### config.mk
export PLATFORM = ihp-sg13g2
export DESIGN_NAME = c432_pattern_sequencer_flat
export DESIGN_NICKNAME = d
export VERILOG_FILES = /design/src/rtl/c432_pattern_sequencer_if.sv /design/src/rtl/c432_pattern_sequencer.sv /design/src/flat_wrapper.sv
export SDC_FILE = /design/constraint.sdc
export NUM_CORES = 1
export LEC_CHECK = 0
export BUFFER_PORTS_ARGS = -buffer_cell sg13g2_buf_4
export CAP_MARGIN = 25
export CORE_MARGIN = 22
export CORE_UTILIZATION = 35
export CTS_CLUSTER_SIZE = 7
export DETAILED_ROUTE_END_ITERATION = 10
export PLACE_DENSITY = 0.53
export SLEW_MARGIN = 25
export SYNTH_ARGS = -nofsm -noshare
export SYNTH_HDL_FRONTEND = slang
export SYNTH_SLANG_ARGS = --single-unit
### constraint.sdc
create_clock -name clk -period 2 [get_ports clk]
set_clock_uncertainty 0.1 [all_clocks]
set_input_delay 0.2 -clock clk [delete_from_list [all_inputs] [get_ports clk]]
set_output_delay 0.2 -clock clk [all_outputs]
set_load 0.01 [all_outputs]
### src/rtl/c432_pattern_sequencer_if.sv
// ---------------------------------------------------------------------------
// c432_pattern_sequencer_if
//   Bundles the host control/status signals of the pattern sequencer with
//   the stimulus/response pair that connects to the c432 core wrapper.
//
//   Host -> sequencer : start, abort, num_patterns, seed, golden_sig
//   Wrapper -> seq.   : dut_out (7-bit core response)
//   Sequencer -> out  : dut_in (36-bit vector), busy, done, pass,
//                       signature, pattern_count
//
//   master : host/wrapper side (drives controls and dut_out)
//   slave  : the sequencer itself
// ---------------------------------------------------------------------------
interface c432_pattern_sequencer_if #(
    parameter int CNT_W = 16
);
    logic             start;
    logic             abort;
    logic [CNT_W-1:0] num_patterns;
    logic [35:0]      seed;
    logic [6:0]       golden_sig;
    logic [35:0]      dut_in;
    logic [6:0]       dut_out;
    logic             busy;
    logic             done;
    logic             pass;
    logic [6:0]       signature;
    logic [CNT_W-1:0] pattern_count;

    modport master (
        output start, abort, num_patterns, seed, golden_sig, dut_out,
        input  dut_in, busy, done, pass, signature, pattern_count
    );

    modport slave (
        input  start, abort, num_patterns, seed, golden_sig, dut_out,
        output dut_in, busy, done, pass, signature, pattern_count
    );
endinterface

### src/rtl/c432_pattern_sequencer.sv
// ---------------------------------------------------------------------------
// c432_pattern_sequencer
//   Self-test run controller for the c432 core. An LFSR produces 36-bit
//   vectors on dut_in; each vector is held for SETTLE_CYCLES+2 cycles and the
//   7-bit response on dut_out is folded into a MISR on the last cycle. When
//   num_patterns responses have been captured the run ends in DONE, where
//   pass reports signature == golden_sig.
//
//   Ports:
//     clk   : rising-edge clock
//     rst_n : asynchronous active-low reset
//     bus   : slave modport (start/abort/num_patterns/seed/golden_sig in,
//             dut_in out, dut_out in, busy/done/pass/signature/
//             pattern_count out)
// ---------------------------------------------------------------------------
module c432_pattern_sequencer #(
    parameter int SETTLE_CYCLES = 2,
    parameter int CNT_W         = 16
) (
    input  logic                   clk,
    input  logic                   rst_n,
    c432_pattern_sequencer_if.slave bus
);

    localparam logic [2:0] IDLE    = 3'd0;
    localparam logic [2:0] LOAD    = 3'd1;
    localparam logic [2:0] APPLY   = 3'd2;
    localparam logic [2:0] SETTLE  = 3'd3;
    localparam logic [2:0] CAPTURE = 3'd4;
    localparam logic [2:0] DONE    = 3'd5;

    // The settle counter only ever holds SETTLE_CYCLES-1 down to 0.
    localparam int SET_W = (SETTLE_CYCLES > 1) ? $clog2(SETTLE_CYCLES) : 1;
    localparam logic [SET_W-1:0] SETTLE_LOAD =
        SET_W'((SETTLE_CYCLES > 0) ? (SETTLE_CYCLES - 1) : 0);

    logic [2:0]       state_q,  state_d;
    logic [35:0]      dut_in_q, dut_in_d;
    logic [6:0]       sig_q,    sig_d;
    logic [CNT_W-1:0] count_q,  count_d;
    logic [CNT_W-1:0] num_q,    num_d;
    logic [35:0]      seed_q,   seed_d;
    logic [SET_W-1:0] settle_q, settle_d;

    logic             busy_w;
    logic [CNT_W-1:0] count_inc;
    logic [35:0]      lfsr_next;
    logic [6:0]       misr_next;

    assign busy_w    = (state_q == LOAD) || (state_q == APPLY) ||
                       (state_q == SETTLE) || (state_q == CAPTURE);
    assign count_inc = count_q + 1'b1;
    assign lfsr_next = {dut_in_q[34:0], dut_in_q[35] ^ dut_in_q[24]};
    assign misr_next = {sig_q[5:0], sig_q[6] ^ sig_q[5]} ^ bus.dut_out;

    always_comb begin
        state_d  = state_q;
        dut_in_d = dut_in_q;
        sig_d    = sig_q;
        count_d  = count_q;
        num_d    = num_q;
        seed_d   = seed_q;
        settle_d = settle_q;

        case (state_q)
            IDLE, DONE: begin
                if (bus.start) begin
                    // Run settings are captured at the start edge so that
                    // later changes on the host inputs cannot leak in.
                    num_d  = bus.num_patterns;
                    seed_d = bus.seed;
                    if (bus.num_patterns == '0) begin
                        state_d = DONE;
                        sig_d   = '0;
                        count_d = '0;
                    end else begin
                        state_d = LOAD;
                    end
                end
            end
            LOAD: begin
                // An all-zero seed would lock the LFSR at zero.
                dut_in_d = (seed_q == 36'h0) ? 36'h1 : seed_q;
                sig_d    = '0;
                count_d  = '0;
                state_d  = APPLY;
            end
            APPLY: begin
                if (SETTLE_CYCLES > 0) begin
                    settle_d = SETTLE_LOAD;
                    state_d  = SETTLE;
                end else begin
                    state_d  = CAPTURE;
                end
            end
            SETTLE: begin
                if (settle_q == '0) begin
                    state_d = CAPTURE;
                end else begin
                    settle_d = settle_q - 1'b1;
                end
            end
            CAPTURE: begin
                sig_d    = misr_next;
                count_d  = count_inc;
                dut_in_d = lfsr_next;
                state_d  = (count_inc == num_q) ? DONE : APPLY;
            end
            default: begin
                state_d = IDLE;
            end
        endcase

        // Abort freezes the datapath where it is and returns to IDLE; it
        // overrides everything, including the final CAPTURE.
        if (bus.abort && busy_w) begin
            state_d  = IDLE;
            dut_in_d = dut_in_q;
            sig_d    = sig_q;
            count_d  = count_q;
            settle_d = settle_q;
        end
    end

    always_ff @(posedge clk or negedge rst_n) begin
        if (!rst_n) begin
            state_q  <= IDLE;
            dut_in_q <= '0;
            sig_q    <= '0;
            count_q  <= '0;
            num_q    <= '0;
            seed_q   <= '0;
            settle_q <= '0;
        end else begin
            state_q  <= state_d;
            dut_in_q <= dut_in_d;
            sig_q    <= sig_d;
            count_q  <= count_d;
            num_q    <= num_d;
            seed_q   <= seed_d;
            settle_q <= settle_d;
        end
    end

    assign bus.dut_in        = dut_in_q;
    assign bus.busy          = busy_w;
    assign bus.done          = (state_q == DONE);
    assign bus.pass          = (state_q == DONE) && (sig_q == bus.golden_sig);
    assign bus.signature     = sig_q;
    assign bus.pattern_count = count_q;

endmodule
### src/flat_wrapper.sv
// flat-port wrapper written by rule: the top's interface ports become plain ports
module c432_pattern_sequencer_flat 
#(
    parameter int SETTLE_CYCLES = 2,
    parameter int CNT_W         = 16
)
  (clk, rst_n, bus_start, bus_abort, bus_num_patterns, bus_seed, bus_golden_sig, bus_dut_out, bus_dut_in, bus_busy, bus_done, bus_pass, bus_signature, bus_pattern_count);
  c432_pattern_sequencer_if #(.CNT_W(CNT_W)) bus_i ();
  input  logic clk;
  input  logic rst_n;
  input wire logic [$bits(bus_i.start)-1:0] bus_start;
  input wire logic [$bits(bus_i.abort)-1:0] bus_abort;
  input wire logic [$bits(bus_i.num_patterns)-1:0] bus_num_patterns;
  input wire logic [$bits(bus_i.seed)-1:0] bus_seed;
  input wire logic [$bits(bus_i.golden_sig)-1:0] bus_golden_sig;
  input wire logic [$bits(bus_i.dut_out)-1:0] bus_dut_out;
  output wire logic [$bits(bus_i.dut_in)-1:0] bus_dut_in;
  output wire logic [$bits(bus_i.busy)-1:0] bus_busy;
  output wire logic [$bits(bus_i.done)-1:0] bus_done;
  output wire logic [$bits(bus_i.pass)-1:0] bus_pass;
  output wire logic [$bits(bus_i.signature)-1:0] bus_signature;
  output wire logic [$bits(bus_i.pattern_count)-1:0] bus_pattern_count;
  assign bus_i.start = bus_start;
  assign bus_i.abort = bus_abort;
  assign bus_i.num_patterns = bus_num_patterns;
  assign bus_i.seed = bus_seed;
  assign bus_i.golden_sig = bus_golden_sig;
  assign bus_i.dut_out = bus_dut_out;
  assign bus_dut_in = bus_i.dut_in;
  assign bus_busy = bus_i.busy;
  assign bus_done = bus_i.done;
  assign bus_pass = bus_i.pass;
  assign bus_signature = bus_i.signature;
  assign bus_pattern_count = bus_i.pattern_count;
  c432_pattern_sequencer #(.SETTLE_CYCLES(SETTLE_CYCLES), .CNT_W(CNT_W)) u_core (.clk(clk), .rst_n(rst_n), .bus(bus_i));
endmodule
### ihp-sg13g2_excerpts/config.mk
# Excerpt of ihp-sg13g2/config.mk
# The design's config.mk overrides what is set with ?=.
export DONT_USE_CELLS += \
sg13g2_lgcp_1 \
sg13g2_sighold \
sg13g2_slgcp_1 \
sg13g2_dfrbp_2
export CORE_MARGIN ?= 17.5
export PLACE_DENSITY ?= 0.65
export MIN_ROUTING_LAYER    ?= Metal2
export MAX_ROUTING_LAYER    ?= Metal5
### ihp-sg13g2_excerpts/tech.lef
# Excerpt of ihp-sg13g2/lef/sg13g2_tech.lef
LAYER Metal2
  TYPE ROUTING ;
  DIRECTION VERTICAL ;
  PITCH 0.48 ;
  WIDTH 0.20 ;
END Metal2
LAYER Metal3
  TYPE ROUTING ;
  DIRECTION HORIZONTAL ;
  PITCH 0.42 ;
  WIDTH 0.20 ;
END Metal3
LAYER Metal4
  TYPE ROUTING ;
  DIRECTION VERTICAL ;
  PITCH 0.48 ;
  WIDTH 0.20 ;
END Metal4
LAYER Metal5
  TYPE ROUTING ;
  DIRECTION HORIZONTAL ;
  PITCH 0.42 ;
  WIDTH 0.20 ;
END Metal5
# Excerpt of ihp-sg13g2/lef/sg13g2_stdcell.lef
SITE CoreSite
  CLASS CORE ;
  SIZE 0.48 BY 3.78 ;
END CoreSite
### ihp-sg13g2_excerpts/setRC.tcl
# Excerpt of ihp-sg13g2/setRC.tcl
# kohm/um and pF/um, for estimates until the routed wires are extracted.
set_layer_rc -layer Metal2 -resistance 2.53519E-03 -capacitance 1.69121E-04
set_layer_rc -layer Metal3 -resistance 1.54329E-03 -capacitance 1.82832E-04
set_layer_rc -layer Metal4 -resistance 6.31424E-04 -capacitance 1.66454E-04
set_layer_rc -layer Metal5 -resistance 6.84051E-04 -capacitance 8.57431E-05
set_wire_rc -signal -resistance 2.07259E-03 -capacitance 1.73072E-04
set_wire_rc -clock -resistance 2.48603E-03 -capacitance 1.44812E-04
### ihp-sg13g2_excerpts/cells.lib
/* Excerpt of the cell library that the flow read, with its values unchanged. It holds, for a
   selection of cell families, the type with the most total area after synthesis of run 1. Some
   cells of the worst setup path after layout of run 1 are included. Some of that path's arcs have
   their delay table, in full. Of an arc's conditions, only those that set its delay on the path are
   kept. Everything else is left out. */
/* ihp-sg13g2/lib/sg13g2_stdcell_typ_1p20V_25C.lib */
library (sg13g2_stdcell_typ_1p20V_25C) {
  delay_model : table_lookup;
  capacitive_load_unit (1,pf);
  leakage_power_unit : "1pW";
  time_unit : "1ns";
  voltage_unit : "1V";
  input_threshold_pct_fall : 50;
  input_threshold_pct_rise : 50;
  nom_temperature : 25;
  nom_voltage : 1.2;
  output_threshold_pct_fall : 50;
  output_threshold_pct_rise : 50;
  slew_lower_threshold_pct_fall : 20;
  slew_lower_threshold_pct_rise : 20;
  slew_upper_threshold_pct_fall : 80;
  slew_upper_threshold_pct_rise : 80;
  operating_conditions (sg13g2_stdcell_typ_1p20V_25C) {
    process : 1;
    temperature : 25;
    voltage : 1.2;
  }
  lu_table_template (TIMING_DELAY_7x7ds1) {
    variable_1 : input_net_transition;
    variable_2 : total_output_net_capacitance;
  }
  cell (sg13g2_a21oi_1) {
    area : 9.072;
    cell_leakage_power : 114.477;
    pin (Y) {
      direction : "output";
      function : "!((A1*A2)+B1)";
      max_capacitance : 0.3;
    }
    pin (A1) {
      direction : "input";
      capacitance : 0.00301392;
    }
    pin (A2) {
      direction : "input";
      capacitance : 0.00304949;
    }
    pin (B1) {
      direction : "input";
      capacitance : 0.00287829;
    }
  }
  cell (sg13g2_and4_1) {
    area : 14.5152;
    pin (X) {
      direction : "output";
      function : "(A*B*C*D)";
      max_capacitance : 0.3;
      timing () {
        related_pin : "A";
        timing_sense : positive_unate;
        timing_type : combinational;
        cell_rise (TIMING_DELAY_7x7ds1) {
          index_1 ("0.0186, 0.0966, 0.174, 0.3294, 0.6408, 1.263, 2.5074");
          index_2 ("0.001, 0.0234, 0.039, 0.0648, 0.108, 0.18, 0.3");
          values ( \
            "0.113783, 0.19665, 0.242218, 0.314731, 0.434768, 0.634549, 0.966897", \
            "0.14386, 0.227413, 0.2729, 0.345443, 0.465448, 0.665044, 0.997441", \
            "0.168425, 0.252895, 0.298685, 0.371451, 0.491633, 0.691146, 1.02355", \
            "0.205512, 0.291996, 0.338017, 0.410977, 0.531537, 0.730977, 1.06367", \
            "0.258575, 0.351427, 0.397371, 0.469836, 0.589715, 0.788515, 1.12142", \
            "0.332953, 0.439785, 0.486001, 0.559043, 0.678693, 0.87797, 1.20978", \
            "0.438103, 0.566954, 0.618976, 0.693217, 0.813993, 1.01386, 1.3455" \
          );
        }
      }
    }
    pin (A) {
      direction : "input";
      capacitance : 0.00236977;
    }
    pin (B) {
      direction : "input";
      capacitance : 0.00249579;
    }
    pin (C) {
      direction : "input";
      capacitance : 0.00249119;
    }
    pin (D) {
      direction : "input";
      capacitance : 0.00249915;
    }
  }
  cell (sg13g2_buf_1) {
    area : 7.2576;
    pin (X) {
      direction : "output";
      function : "A";
      max_capacitance : 0.3;
      timing () {
        related_pin : "A";
        timing_sense : positive_unate;
        timing_type : combinational;
        cell_rise (TIMING_DELAY_7x7ds1) {
          index_1 ("0.0186, 0.0966, 0.174, 0.3294, 0.6408, 1.263, 2.5074");
          index_2 ("0.001, 0.0234, 0.039, 0.0648, 0.108, 0.18, 0.3");
          values ( \
            "0.0497009, 0.115315, 0.158891, 0.230819, 0.350969, 0.551218, 0.884669", \
            "0.0829743, 0.149228, 0.192875, 0.26469, 0.385024, 0.585176, 0.91895", \
            "0.103788, 0.170779, 0.214343, 0.286279, 0.406452, 0.606907, 0.940268", \
            "0.132908, 0.202704, 0.246186, 0.317797, 0.437829, 0.63809, 0.971759", \
            "0.172056, 0.249008, 0.292117, 0.363637, 0.483223, 0.683356, 1.01661", \
            "0.224761, 0.315172, 0.358203, 0.429152, 0.5489, 0.747993, 1.08054", \
            "0.295565, 0.406667, 0.45348, 0.525325, 0.64542, 0.845755, 1.1786" \
          );
        }
      }
    }
    pin (A) {
      direction : "input";
      capacitance : 0.00226339;
    }
  }
  cell (sg13g2_dfrbpq_1) {
    area : 48.9888;
    cell_leakage_power : 510.516;
    pin (Q) {
      direction : "output";
      function : "IQ";
      max_capacitance : 0.3;
    }
    pin (CLK) {
      direction : "input";
      capacitance : 0.00276968;
    }
    pin (D) {
      direction : "input";
      capacitance : 0.00141962;
    }
    pin (RESET_B) {
      direction : "input";
      capacitance : 0.00508666;
    }
    ff (IQ,IQN) {
      clear : "RESET_B'";
      clocked_on : "CLK";
      next_state : "D";
    }
  }
  cell (sg13g2_mux2_1) {
    area : 18.144;
    cell_leakage_power : 246.339;
    pin (X) {
      direction : "output";
      function : "(!S*A0)+(S*A1)";
      max_capacitance : 0.3;
    }
    pin (A0) {
      direction : "input";
      capacitance : 0.00278055;
    }
    pin (A1) {
      direction : "input";
      capacitance : 0.00288461;
    }
    pin (S) {
      direction : "input";
      capacitance : 0.00505031;
    }
  }
  cell (sg13g2_o21ai_1) {
    area : 9.072;
    cell_leakage_power : 126.64;
    pin (Y) {
      direction : "output";
      function : "!((A1+A2)*B1)";
      max_capacitance : 0.3;
      timing () {
        related_pin : "B1";
        timing_sense : negative_unate;
        timing_type : combinational;
        when : "(!A1 * A2)";
        cell_fall (TIMING_DELAY_7x7ds1) {
          index_1 ("0.0186, 0.0966, 0.174, 0.3294, 0.6408, 1.263, 2.5074");
          index_2 ("0.001, 0.0234, 0.039, 0.0648, 0.108, 0.18, 0.3");
          values ( \
            "0.0305325, 0.125421, 0.189685, 0.295857, 0.473533, 0.769475, 1.2627", \
            "0.0513187, 0.164905, 0.230136, 0.336448, 0.514298, 0.81075, 1.30396", \
            "0.0623565, 0.198658, 0.268314, 0.376429, 0.554242, 0.850408, 1.34397", \
            "0.0764785, 0.250706, 0.332275, 0.450627, 0.633447, 0.929889, 1.42266", \
            "0.0946925, 0.325776, 0.429484, 0.57201, 0.778373, 1.08925, 1.58432", \
            "0.116567, 0.429012, 0.565673, 0.750947, 1.00547, 1.36629, 1.89842", \
            "0.139551, 0.558188, 0.747135, 0.995308, 1.33004, 1.78661, 2.42144" \
          );
        }
      }
    }
    pin (A1) {
      direction : "input";
      capacitance : 0.00337155;
    }
    pin (A2) {
      direction : "input";
      capacitance : 0.0033406;
    }
    pin (B1) {
      direction : "input";
      capacitance : 0.00320963;
    }
  }
}
The excerpt's cells in the synthesized netlist of run 1
instances and area
  cell type                      number  area of all instances (um^2)
  dfrbpq_1                       115     5633.7
  mux2_1                         53      961.6
  o21ai_1                        79      716.7
  a21oi_1                        48      435.5
  buf_1                          39      283.0
  and4_1                         4       58.1
  types not in the excerpt (26)  264     2647.2
  all cells                      602     10735.8

Cell delays on the worst setup path of the routed design of run 1
With extracted wires. A load is pins plus wire; the timer also models wire resistance, so a delay can differ from the table's value at that load.

launch
  path kind = input port to flip-flop
  input arrival = 0.2000 ns

arcs
  cell type      timing arc  edge in and out  input wire delay (ns)  input slew (ns)  fanout  load capacitance (pF)  cell delay (ns)  output arrival (ns)
  dlygate4sd3_1  A->X        fall->fall       0.0000                 0.0001           1       0.0073                 0.3707           0.5708
  buf_4          A->X        fall->fall       0.0001                 0.0489           2       0.0108                 0.0838           0.6547
  nor4_1         A->Y        fall->rise       0.0002                 0.0242           1       0.0056                 0.1726           0.8275
  buf_1          A->X        rise->rise       0.0001                 0.1510           1       0.0139                 0.1360           0.9636
  and4_1         A->X        rise->rise       0.0004                 0.0673           2       0.0197                 0.2019           1.1659
  nand3_1        C->Y        rise->fall       0.0006                 0.1045           1       0.0030                 0.0975           1.2640
  a21o_1         A2->X       fall->fall       0.0000                 0.0603           7       0.0276                 0.1917           1.4557
  buf_4          A->X        fall->fall       0.0002                 0.0976           8       0.0456                 0.1310           1.5868
  buf_4          A->X        fall->fall       0.0010                 0.0498           8       0.0445                 0.1072           1.6950
  o21ai_1        A1->Y       fall->rise       0.0014                 0.0480           1       0.0041                 0.0996           1.7959
  o21ai_1        B1->Y       rise->fall       0.0000                 0.0797           1       0.0052                 0.0671           1.8631

end of the path
  data arrival time = 1.8631 ns
  data required time = 2.1338 ns
  path slack = 0.2707 ns

==> metrics.md, run 1 <==
| Metric | Value |
|---|---|
| Synthesis-to-layout area growth | 42.8% |
| Critical Path RT | 2.13 ns |
| Power, Total | 10.5 mW |
| Worst Hold Class | input pin to register |
| CTS tree | built |
| Commonest non-fill, non-tap cells in the layout | 133 x buf_4, 115 x dfrbpq_1, 79 x o21ai_1 |
| Worst Setup End Kind | register |
| H-Tree Depth | 5 |
| Core footprint | 30400 um^2 |
| Vias per cell | 5.82 |
| Nets | 945 |
| Fin Setup TNS | 0 ns |
| # setup viols final | 0 |
| Pint | 8.06 mW |
| RSZ-0062 raised after global routing | no |
| ANT cells | 0 |
| R2R Path Start | u_core.bus.pattern_count[2]$_DFFE_PN0P_ |
| All-Layer GR Usage | 0.0721 |
| Hpwl dp | 19.6 mm |
| PwrDens | 683 nW/um^2 |
| Setup CP Type | input pin to register |
| Total Wirelength | 25.6 mm |
| Effective utilization at floorplan | 0.353 |
| Initial antenna violation count | 0 |
| Mean Syn Cell Area | 17.8 um^2 |
| Run status | finished with violations |
| Data arrival time of the critical path | 1.86 ns |
| Crit-path leading delay family | buffers and inverters |
| Total gr overflow | 0 |
| I/O pin cnt | 132 |
| Maximum VDD drop | 0.00775 V |
| Slew Viols, Final | 0 |
| Clock Latency Late Sink | 0.36 ns |
| Commonest non-fill, non-tap cell in the layout | buf_4 |
| Drt first pass iters | 4 |
| Launch point of the worst path | bus_num_patterns[10] |
| Leakage power | 1080 nW |
| TritonCTS buffer count | 49 |
| Synthesized area | 10700 um^2 |
| CP Depth | 11 |
| Actual slew at the worst max-slew pin | 0.358 ns |
| Post-Syn Instances | 602 |
| Synth warn | 1 |
| Post-CTS Setup Bufs | 0 |
| Die height | 219 um |
| Total of max-cap violations | 0 |
| Clk sinks | 115 |
| Max-fanout violation count | 1 |
| Total Die Area | 48000 um^2 |
| Crit-path most repeated cell | buf_4 |
| Largest net degree at the start of global routing | 17 |
| Remaining DRCs | 0 |
| Startpoint Class | input pin |
| Die Wd | 219 um |
| Global-route wire length before repair | 39.3 mm |
| Fin crit period | 1.73 ns |
| WL per Instance | 28.9 um |
| CP Cell Sequence | dlygate4sd3_1 -> buf_4 -> nor4_1 -> buf_1 -> and4_1 -> nand3_1 -> a21o_1 -> buf_4 -> buf_4 -> o21ai_1 -> o21ai_1 |
| # rows | 46 |
| Period utilization | 0.865 |
| TAP cells | 0 |
| Worst slew margin | 0.857 |
| Layout cell share with drive strength beyond 1 | 0.217 |
| Worst reg2reg setup slack | 0.32 ns |
| R2R Path End | u_core.state_q[0]$_DFFE_PN0P_ |
| Slowest CP cell | dlygate4sd3_1 |
| Crit-path max cell delay | 0.37 ns |
| Vias in the first global route | 5660 |
| Clk slew on worst S/H paths | 0.03 ns |
| Final ANT Viol Nets | 0 |
| Final hold vios | 0 |
| Synth cell types | 32 |
| Fmax | 0.578 GHz |
| #FFs+latches synth | 115 |
| R2R depth | 8 |
| Root buf cell | buf_8 |
| GPL Wtd Cong | 0.571 |
| Violated checks | max-fanout violations |
| Clock group share of total power | 0.317 |
| Register share of total power | 0.467 |
| Switching share of total power | 0.231 |
| Max Buffers Root-to-Sink | 3 |
| Vias | 5160 |
| Crit-path max FO | 8 |
| Syn Nets | 672 |
| CP bufs+invs | 5 |
| Iteration-0 DRC Markers | 192 |
| Sequential fraction of the synthesis area | 0.525 |
| Combinational Power Share | 0.216 |
| Sw power | 2.42 mW |
| Port Buffer Count | 131 |
| CP Capture Point | u_core.bus.pattern_count[5]$_DFFE_PN0P_ |
==> sequential cells by signal, indices dropped and copies added, names as in the netlist <==
name,count
u_core.bus.dut_in,36
u_core.bus.pattern_count,16
u_core.bus.signature,7
u_core.seed_q,36
u_core.state_q,3
u_core.settle_q,1
u_core.num_q,16
==> kinds of logic (layout without fill, tap and decap cells) <==
group,after synthesis,in the layout,synth area share
buffers and inverters,61,345,0.0493
muxes,53,53,0.0896
xor gates and xnor gates,32,32,0.0433
DFF,115,115,0.525
and+or+nand+nor,199,199,0.168
AOI/OAI and AO/OA,142,142,0.125
==> cells in the mapped netlist, drive strengths merged <==
cell    count  area [um^2]
a21o       13          165
a21oi      48          435
a221oi      1         14.5
a22oi       1         10.8
and2       38          345
and3        3         38.1
and4        4         58.1
buf        49          464
dfrbpq    115         5630
inv        12         65.3
mux2       53          962
nand2      55          403
nand2b      7         63.5
nand3      15          136
nand3b      3         38.1
nand4       8         87.1
nor2       22          163
nor2b       6         54.4
nor3       15          136
nor4       20          240
o21ai      79          717
or3         1         12.7
or4         2         29.0
xnor2      26          377
xor2        6         87.1
==> routing by layer <==
layer   share of wire  up-vias  track usage  routed length (um)
Metal2           0.52     2338        0.175               13400
Metal4          0.015        4            0                 384
Metal3           0.46       73        0.119               11800
Metal1              -     2745            -                   -
Metal5        0.00027        -            0                   7
==> through the flow <==
stage / instances / hold slack, ns / worst slack [ns] / utilization / area, um^2
2_1_floorplan: 602 / 0.163 / 0.424 / - / 10700
3_3_place_gp: 764 / 0.176 / 0.342 / 0.421 / 12800
3_5_place_dp: 764 / 0.197 / 0.264 / 0.421 / 12800
4_1_cts: 886 / 0.0459 / 0.246 / 0.505 / 15300
5_1_grt: 886 / 0.0613 / 0.131 / 0.505 / 15300
6_report: 886 / 0.0679 / 0.271 / 0.505 / 15300
==> power groups by stage <==
stage | sequential, mW | combinational [mW] | clock [mW]
floorplan | 4.78 | 1.29 | 0
global placement | 4.93 | 2.17 | 0
global route | 5.01 | 2.49 | 3.48
finish | 4.89 | 2.26 | 3.32
CTS | 4.92 | 2.30 | 3.35
detailed placement | 4.94 | 2.21 | 0
==> worst min-delay path by stage <==
stage / from / end / cells past startpoint / slack (ns)
6_report: bus_start / u_core.state_q[0]$_DFFE_PN0P_ / 5 / 0.07
5_1_grt: bus_dut_out[0] / u_core.bus.signature[0]$_DFFE_PN0P_ / 5 / 0.06
4_1_cts: bus_start / u_core.state_q[0]$_DFFE_PN0P_ / 5 / 0.05
3_5_place_dp: u_core.bus.dut_in[1]$_DFFE_PN0P_ / u_core.bus.dut_in[1]$_DFFE_PN0P_ / 2 / 0.20
3_3_place_gp: u_core.settle_q$_DFFE_PN0P_ / u_core.settle_q$_DFFE_PN0P_ / 2 / 0.18
2_1_floorplan: u_core.settle_q$_DFFE_PN0P_ / u_core.settle_q$_DFFE_PN0P_ / 2 / 0.16
==> repair_timing <==
item	in CTS	in global routing
hold buffers	60	0
endpoints found under the hold margin	61	0
gates resized for setup	0	0
==> area by class of cell <==
| type | instances | area, um^2 |
|---|---|---|
| Clock buffer | 49 | 1500 |
| Clock inverter | 13 | 70.8 |
| Fill cell | 1695 | 15000 |
| Inverter | 12 | 65.3 |
| Multi-Input combinational cell | 426 | 4570 |
| Sequential cell | 115 | 5630 |
| Timing Repair Buffer | 271 | 3490 |
==> worst reg2reg max path, stage by stage (launching register included) <==
cell and delay (ns):
dfrbpq_1 0.18, nand3_1 0.18, buf_1 0.17, buf_2 0.14
nor2_1 0.17, nand4_1 0.15, nand3_1 0.11, nand4_1 0.22
o21ai_1 0.13
No activity file was read; power rests on OpenSTA's default activity.
==> run 2: changes to the inputs <==
--- a/config.mk
+++ b/config.mk
@@ -7,6 +7,7 @@
 export LEC_CHECK = 0
 export BUFFER_PORTS_ARGS = -buffer_cell sg13g2_buf_4
 export CAP_MARGIN = 25
+export CORE_ASPECT_RATIO = 1.25
 export CORE_MARGIN = 22
 export CORE_UTILIZATION = 35
 export CTS_CLUSTER_SIZE = 7
==> metrics.md, run 2 (synthesis results as in run 1) <==
| Metric | Value |
|---|---|
| # rows | 51 (+11%) |
| Global-route wire length before repair | 38.9 mm (-1.1%) |
| CTS resizes | 0 (unchanged) |
| # setup viols final | 0 (unchanged) |
| Effective utilization at floorplan | 0.356 (+0.00251) |
| Port Buffer Count | 131 (unchanged) |
| H-Tree Depth | 5 (unchanged) |
| Run status | finished with violations |
| Final hold vios | 0 (unchanged) |
| Data arrival time of the critical path | 1.97 ns (+0.11 ns) |
| Total Die Area | 48100 um^2 (+0.20%) |
| Leakage power | 1060 nW (-1.5%) |
| Worst Setup End Kind | register |
| Iteration-0 DRC Markers | 306 (+59%) |
| Layout cell share with drive strength beyond 1 | 0.214 (-0.00226) |
| Synthesis-to-layout area growth | 42.7% (about the same) |
| Slew Viols, Final | 0 (unchanged) |
| PwrDens | 683 nW/um^2 (about the same) |
| Clk sinks | 115 (unchanged) |
| Clk slew on worst S/H paths | 0.02 ns (about the same) |
| Die height | 240 um (+9.4%) |
| Fin Setup TNS | 0 ns (unchanged) |
| Fmax | 0.544 GHz (-5.9%) |
| TAP cells | 0 (unchanged) |
| Largest net degree at the start of global routing | 17 (unchanged) |
| Remaining DRCs | 0 (unchanged) |
| Violated checks | max-fanout violations |
| Commonest non-fill, non-tap cell in the layout | buf_4 |
| Period utilization | 0.919 (+0.0539) |
| Vias per cell | 5.79 (-0.56%) |
| Area of the multi-input gates | 4570 um^2 (unchanged) |
| Combinational Power Share | 0.216 (about the same) |
| Initial antenna violation count | 0 (unchanged) |
| GRT Metal2 Usage | 0.180 (+0.00507) |
| Clock Latency Late Sink | 0.38 ns (+0.02 ns) |
| Fin crit period | 1.84 ns (+0.108 ns) |
| Root buf cell | buf_8 |
| Final core occ | 0.508 (+0.00328) |
| Startpoint Class | input pin |
| Hpwl dp | 19.6 mm (about the same) |
| GPL Wtd Cong | 0.542 (-5.1%) |
| Non-Filler Instances | 886 (unchanged) |
| Worst Hold Class | input pin to register |
| Max Buffers Root-to-Sink | 3 (unchanged) |
| Crit-path max FO | 8 (unchanged) |
| Place WS | 0.144 ns (-0.120 ns) |
| Total Wirelength | 25.0 mm (-2.3%) |
| DP Cell Count | 764 (unchanged) |
| Core footprint | 30200 um^2 (-0.70%) |
| CTS tree | built |
| Final ANT Viol Nets | 0 (unchanged) |
| Maximum VDD drop | 0.0117 V (+51%) |
| I/O pin cnt | 132 (unchanged) |
| RSZ-0062 raised after global routing | no |
| Metal3 GRT Util | 0.112 (-0.00698) |
| Commonest non-fill, non-tap cells in the layout | 132 x buf_4, 115 x dfrbpq_1, 79 x o21ai_1 |
| Register share of total power | 0.467 (about the same) |
| Vias | 5131 (-0.56%) |
| All-Layer GR Usage | 0.0714 (-0.000694) |
| GRT busiest layer | Metal2 |
| Total gr overflow | 0 (unchanged) |
| Clock group share of total power | 0.317 (about the same) |
| Switching share of total power | 0.230 (-0.000697) |
| Vias in the first global route | 5534 (-2.2%) |
| Final setup margin | 0.163 ns (-0.108 ns) |
| Post-CTS Setup Bufs | 0 (unchanged) |
| GR Util Metal4 | 0 (unchanged) |
| Nets | 945 (unchanged) |
| WL per Instance | 28.2 um (-2.3%) |
| Pint | 8.05 mW (about the same) |
| ANT cells | 0 (unchanged) |
| Worst slew margin | 0.857 (about the same) |
| Actual slew at the worst max-slew pin | 0.358 ns (+0.000204 ns) |
| Total of max-cap violations | 0 (unchanged) |
| Max-fanout violation count | 1 (unchanged) |
| Setup CP Type | input pin to register |
| Sequential cell area | 5630 um^2 (unchanged) |
| Drt first pass iters | 4 (unchanged) |
| Critical Path RT | 2.13 ns (about the same) |
| Die Wd | 201 um (-8.4%) |
| Cts hold-fix bufs | 59 (-1.7%) |
| # fillers | 1676 (-1.1%) |
| Sw power | 2.41 mW (-0.44%) |
| TritonCTS buffer count | 49 (unchanged) |
==> run 2: worst paths after layout <==
check / start / end / slack, ns / cells after the start
max: bus_num_patterns[10] / u_core.bus.pattern_count[10]$_DFFE_PN0P_ / 0.16 / 10
min: bus_start / u_core.state_q[2]$_DFFE_PN0P_ / 0.05 / 6
max reg2reg: u_core.bus.pattern_count[7]$_DFFE_PN0P_ / u_core.state_q[0]$_DFFE_PN0P_ / 0.27 / 6
min reg2reg: u_core.settle_q$_DFFE_PN0P_ / u_core.settle_q$_DFFE_PN0P_ / 0.19 / 2
max in group asynchronous: rst_n / u_core.num_q[7]$_DFFE_PN0P_ / 0.84 / 5
min in group asynchronous: rst_n / u_core.bus.dut_in[16]$_DFFE_PN0P_ / 0.32 / 2
==> run 2: routing by layer <==
layer / up-vias / routed length (um) / share of wire
Metal5: - / 0 / 0
Metal2: 2347 / 13900 / 0.56
Metal4: 0 / 140 / 0.0056
Metal3: 29 / 11000 / 0.44
Metal1: 2755 / - / -
==> run 2: final cells by class <==
type,count,share of cell area
inverter,12,0.00426
multi-input combinational,426,0.298
timing repair buffer,271,0.227
clock inverter,13,0.00462
clock buffer,49,0.0982
sequential,115,0.368
==> run 2: through the flow <==
step           instance area (um^2)  total power, mW  hold slack [ns]
6_report                      15300             10.5           0.0508
5_1_grt                       15300             11.0           0.0134
3_3_place_gp                  12800             7.09            0.179
2_1_floorplan                 10700             6.07            0.163
4_1_cts                       15300             10.6          0.00850
3_5_place_dp                  12800             7.14            0.177
==> run 2: power by group through the flow <==
stage / Combinational [mW] / Clock (mW) / Sequential [mW]
after detailed placement: 2.21 / 0 / 4.93
after global placement: 2.17 / 0 / 4.92
final: 2.26 / 3.31 / 4.89
after floorplan: 1.29 / 0 / 4.78
after CTS: 2.30 / 3.35 / 4.91
after global routing: 2.51 / 3.48 / 5.00
==> run 2: worst max-delay path, stage by stage <==
cell,delay (ns)
dlygate4sd3_1,0.37
buf_4,0.08
nor4_1,0.33
and4_1,0.27
nand3_1,0.10
a21o_1,0.22
buf_4,0.14
buf_1,0.09
o21ai_1,0.10
o21ai_1,0.06
==> run 3: changes to the inputs <==
--- a/config.mk
+++ b/config.mk
@@ -10,6 +10,7 @@
 export CORE_ASPECT_RATIO = 1.25
 export CORE_MARGIN = 22
 export CORE_UTILIZATION = 35
+export CTS_BUF_LIST = sg13g2_buf_16
 export CTS_CLUSTER_SIZE = 7
 export DETAILED_ROUTE_END_ITERATION = 10
 export PLACE_DENSITY = 0.53
==> constraint.sdc (replaced) <==
create_clock -name clk -period 1.95 [get_ports clk]
set_clock_uncertainty 0.1 [all_clocks]
set_input_delay 0.195 -clock clk [delete_from_list [all_inputs] [get_ports clk]]
set_output_delay 0.195 -clock clk [all_outputs]
set_load 0.01 [all_outputs]
==> metrics.md, run 3 (synthesis results as in run 1) <==
| Metric | Value |
|---|---|
| Clock Latency Late Sink | 0.29 ns (-0.09 ns) |
| Maximum VDD drop | 0.0105 V (-10%) |
| RSZ-0062 raised after global routing | no |
| Non-Filler Instances | 879 (-0.79%) |
| Vias per cell | 5.83 (+0.64%) |
| Final core occ | 0.528 (+0.0203) |
| Hpwl dp | 20.0 mm (+2.1%) |
| Startpoint Class | input pin |
| Violated checks | max-fanout violations |
| Total of max-cap violations | 0 (unchanged) |
| Die Wd | 201 um (unchanged) |
| ANT cells | 0 (unchanged) |
| Remaining DRCs | 0 (unchanged) |
| All-Layer GR Usage | 0.0737 (+0.00232) |
| # rows | 51 (unchanged) |
| Effective utilization at floorplan | 0.356 (unchanged) |
| Total Wirelength | 26.0 mm (+4.0%) |
| GPL Wtd Cong | 0.532 (-1.8%) |
| Place WS | 0.170 ns (+0.0257 ns) |
| Clk slew on worst S/H paths | 0.02 ns (about the same) |
| Metal2 WL | 14.6 mm (+5.2%) |
| Total gr overflow | 0 (unchanged) |
| Core footprint | 30200 um^2 (unchanged) |
| Layout cell share with drive strength beyond 1 | 0.215 (+0.000570) |
| Largest net degree at the start of global routing | 17 (unchanged) |
| Root buf cell | buf_16 |
| Max Buffers Root-to-Sink | 3 (unchanged) |
| Final instance area | 15900 um^2 (+4.0%) |
| Nets | 938 (-0.74%) |
| R2R Path Start | u_core.bus.pattern_count[0]$_DFFE_PN0P_ |
| Drt first pass iters | 4 (unchanged) |
| DP Cell Count | 765 (+0.13%) |
| PwrDens | 763 nW/um^2 (+12%) |
| Final hold vios | 0 (unchanged) |
| Iteration-0 DRC Markers | 265 (-13%) |
| Global-route wire length before repair | 39.9 mm (+2.6%) |
| Vias | 5123 (-0.16%) |
| Leakage power | 1050 nW (-1.1%) |
| CTS tree | built |
| H-Tree Depth | 5 (unchanged) |
| Clk sinks | 115 (unchanged) |
| Total Die Area | 48100 um^2 (unchanged) |
| Metal3 Wirelength | 11.1 mm (+1.4%) |
| Max-fanout violation count | 1 (unchanged) |
| Port Buffer Count | 131 (unchanged) |
| # setup viols final | 0 (unchanged) |
| Commonest non-fill, non-tap cells in the layout | 131 x buf_4, 115 x dfrbpq_1, 79 x o21ai_1 |
| Crit-path max FO | 8 (unchanged) |
| Period utilization | 0.903 |
| TAP cells | 0 (unchanged) |
| Critical Path RT | 2.01 ns (-0.12 ns) |
| Final ANT Viol Nets | 0 (unchanged) |
| I/O pin cnt | 132 (unchanged) |
| Final setup margin | 0.190 ns (+0.0270 ns) |
| Data arrival time of the critical path | 1.82 ns (-0.15 ns) |
| Power, Total | 12.2 mW (+16%) |
| Initial antenna violation count | 0 (unchanged) |
| Commonest non-fill, non-tap cell in the layout | buf_4 |
| Fmax | 0.568 GHz |
| Vias in the first global route | 5529 (-0.090%) |
| Worst slew margin | 0.858 (+0.00117) |
| Worst Setup End Kind | register |
| Fin Setup TNS | 0 ns (unchanged) |
| TritonCTS buffer count | 49 (unchanged) |
| Placed inst area | 12800 um^2 (about the same) |
| R2R Path End | u_core.state_q[2]$_DFFE_PN0P_ |
| Run status | finished with violations |
| Die height | 240 um (unchanged) |
| Fin crit period | 1.76 ns |
| Setup CP Type | input pin to register |
| WL per Instance | 29.6 um (+4.8%) |
| Actual slew at the worst max-slew pin | 0.355 ns (-0.00294 ns) |
| Worst reg2reg setup slack | 0.21 ns (-0.06 ns) |
| Routed length on Metal4 | 256 um (+83%) |
| Slew Viols, Final | 0 (unchanged) |
| R2R depth | 8 (+2) |
| Synthesis-to-layout area growth | 48.4% |
| WHS | 0.0334 ns (-0.0174 ns) |
| Worst Hold Class | input pin to async pin |
==> run 3: worst max-delay path, cell delays in order <==
cell           delay [ns]
dlygate4sd3_1        0.37
buf_4                0.08
nor4_1               0.21
and4_1               0.24
nand3_1              0.10
a21o_1               0.23
buf_1                0.20
o21ai_1              0.13
o21ai_1              0.06
==> run 3: layout make-up <==
type                       instances  area (um^2)
fill                            1600        14200
clock buffer                      49         2220
clock inverter                    13         70.8
sequential                       115         5630
timing repair buffer             264         3360
inverter                          12         65.3
multi-input combinational        426         4580
==> run 3: power by group <==
part,switching [mW],internal (mW)
combinational,1.01,1.30
clock,1.17,3.65
sequential,0.524,4.50
==> run 3: worst max-delay path by stage <==
stage / startpoint / slack [ns] / end / depth (start not counted)
after detailed placement: bus_num_patterns[10] / 0.17 / u_core.bus.signature[4]$_DFFE_PN0P_ / 8
final: bus_num_patterns[8] / 0.19 / u_core.bus.pattern_count[5]$_DFFE_PN0P_ / 9
after CTS: bus_num_patterns[10] / 0.1 / u_core.bus.signature[4]$_DFFE_PN0P_ / 9
after global routing: bus_num_patterns[8] / 0.07 / u_core.bus.signature[4]$_DFFE_PN0P_ / 9
after global placement: bus_num_patterns[11] / 0.29 / u_core.bus.pattern_count[4]$_DFFE_PN0P_ / 8
after floorplan: u_core.bus.pattern_count[6]$_DFFE_PN0P_ / 0.37 / u_core.state_q[1]$_DFFE_PN0P_ / 8
==> run 3: per-layer routing <==
metal   share of wire  up-vias  global-route usage
Metal1              -     2739                   -
Metal2           0.56     2331               0.190
Metal3           0.43       53               0.113
Metal4         0.0098        0                   0
Metal5              0        -                   0
==> run 3: timing repair <==
action,in CTS,in global routing
setup endpoints to repair,0,11
hold buffers,50,2
gates resized for setup,0,1
hold endpoints to repair,50,2
setup buffers,0,0
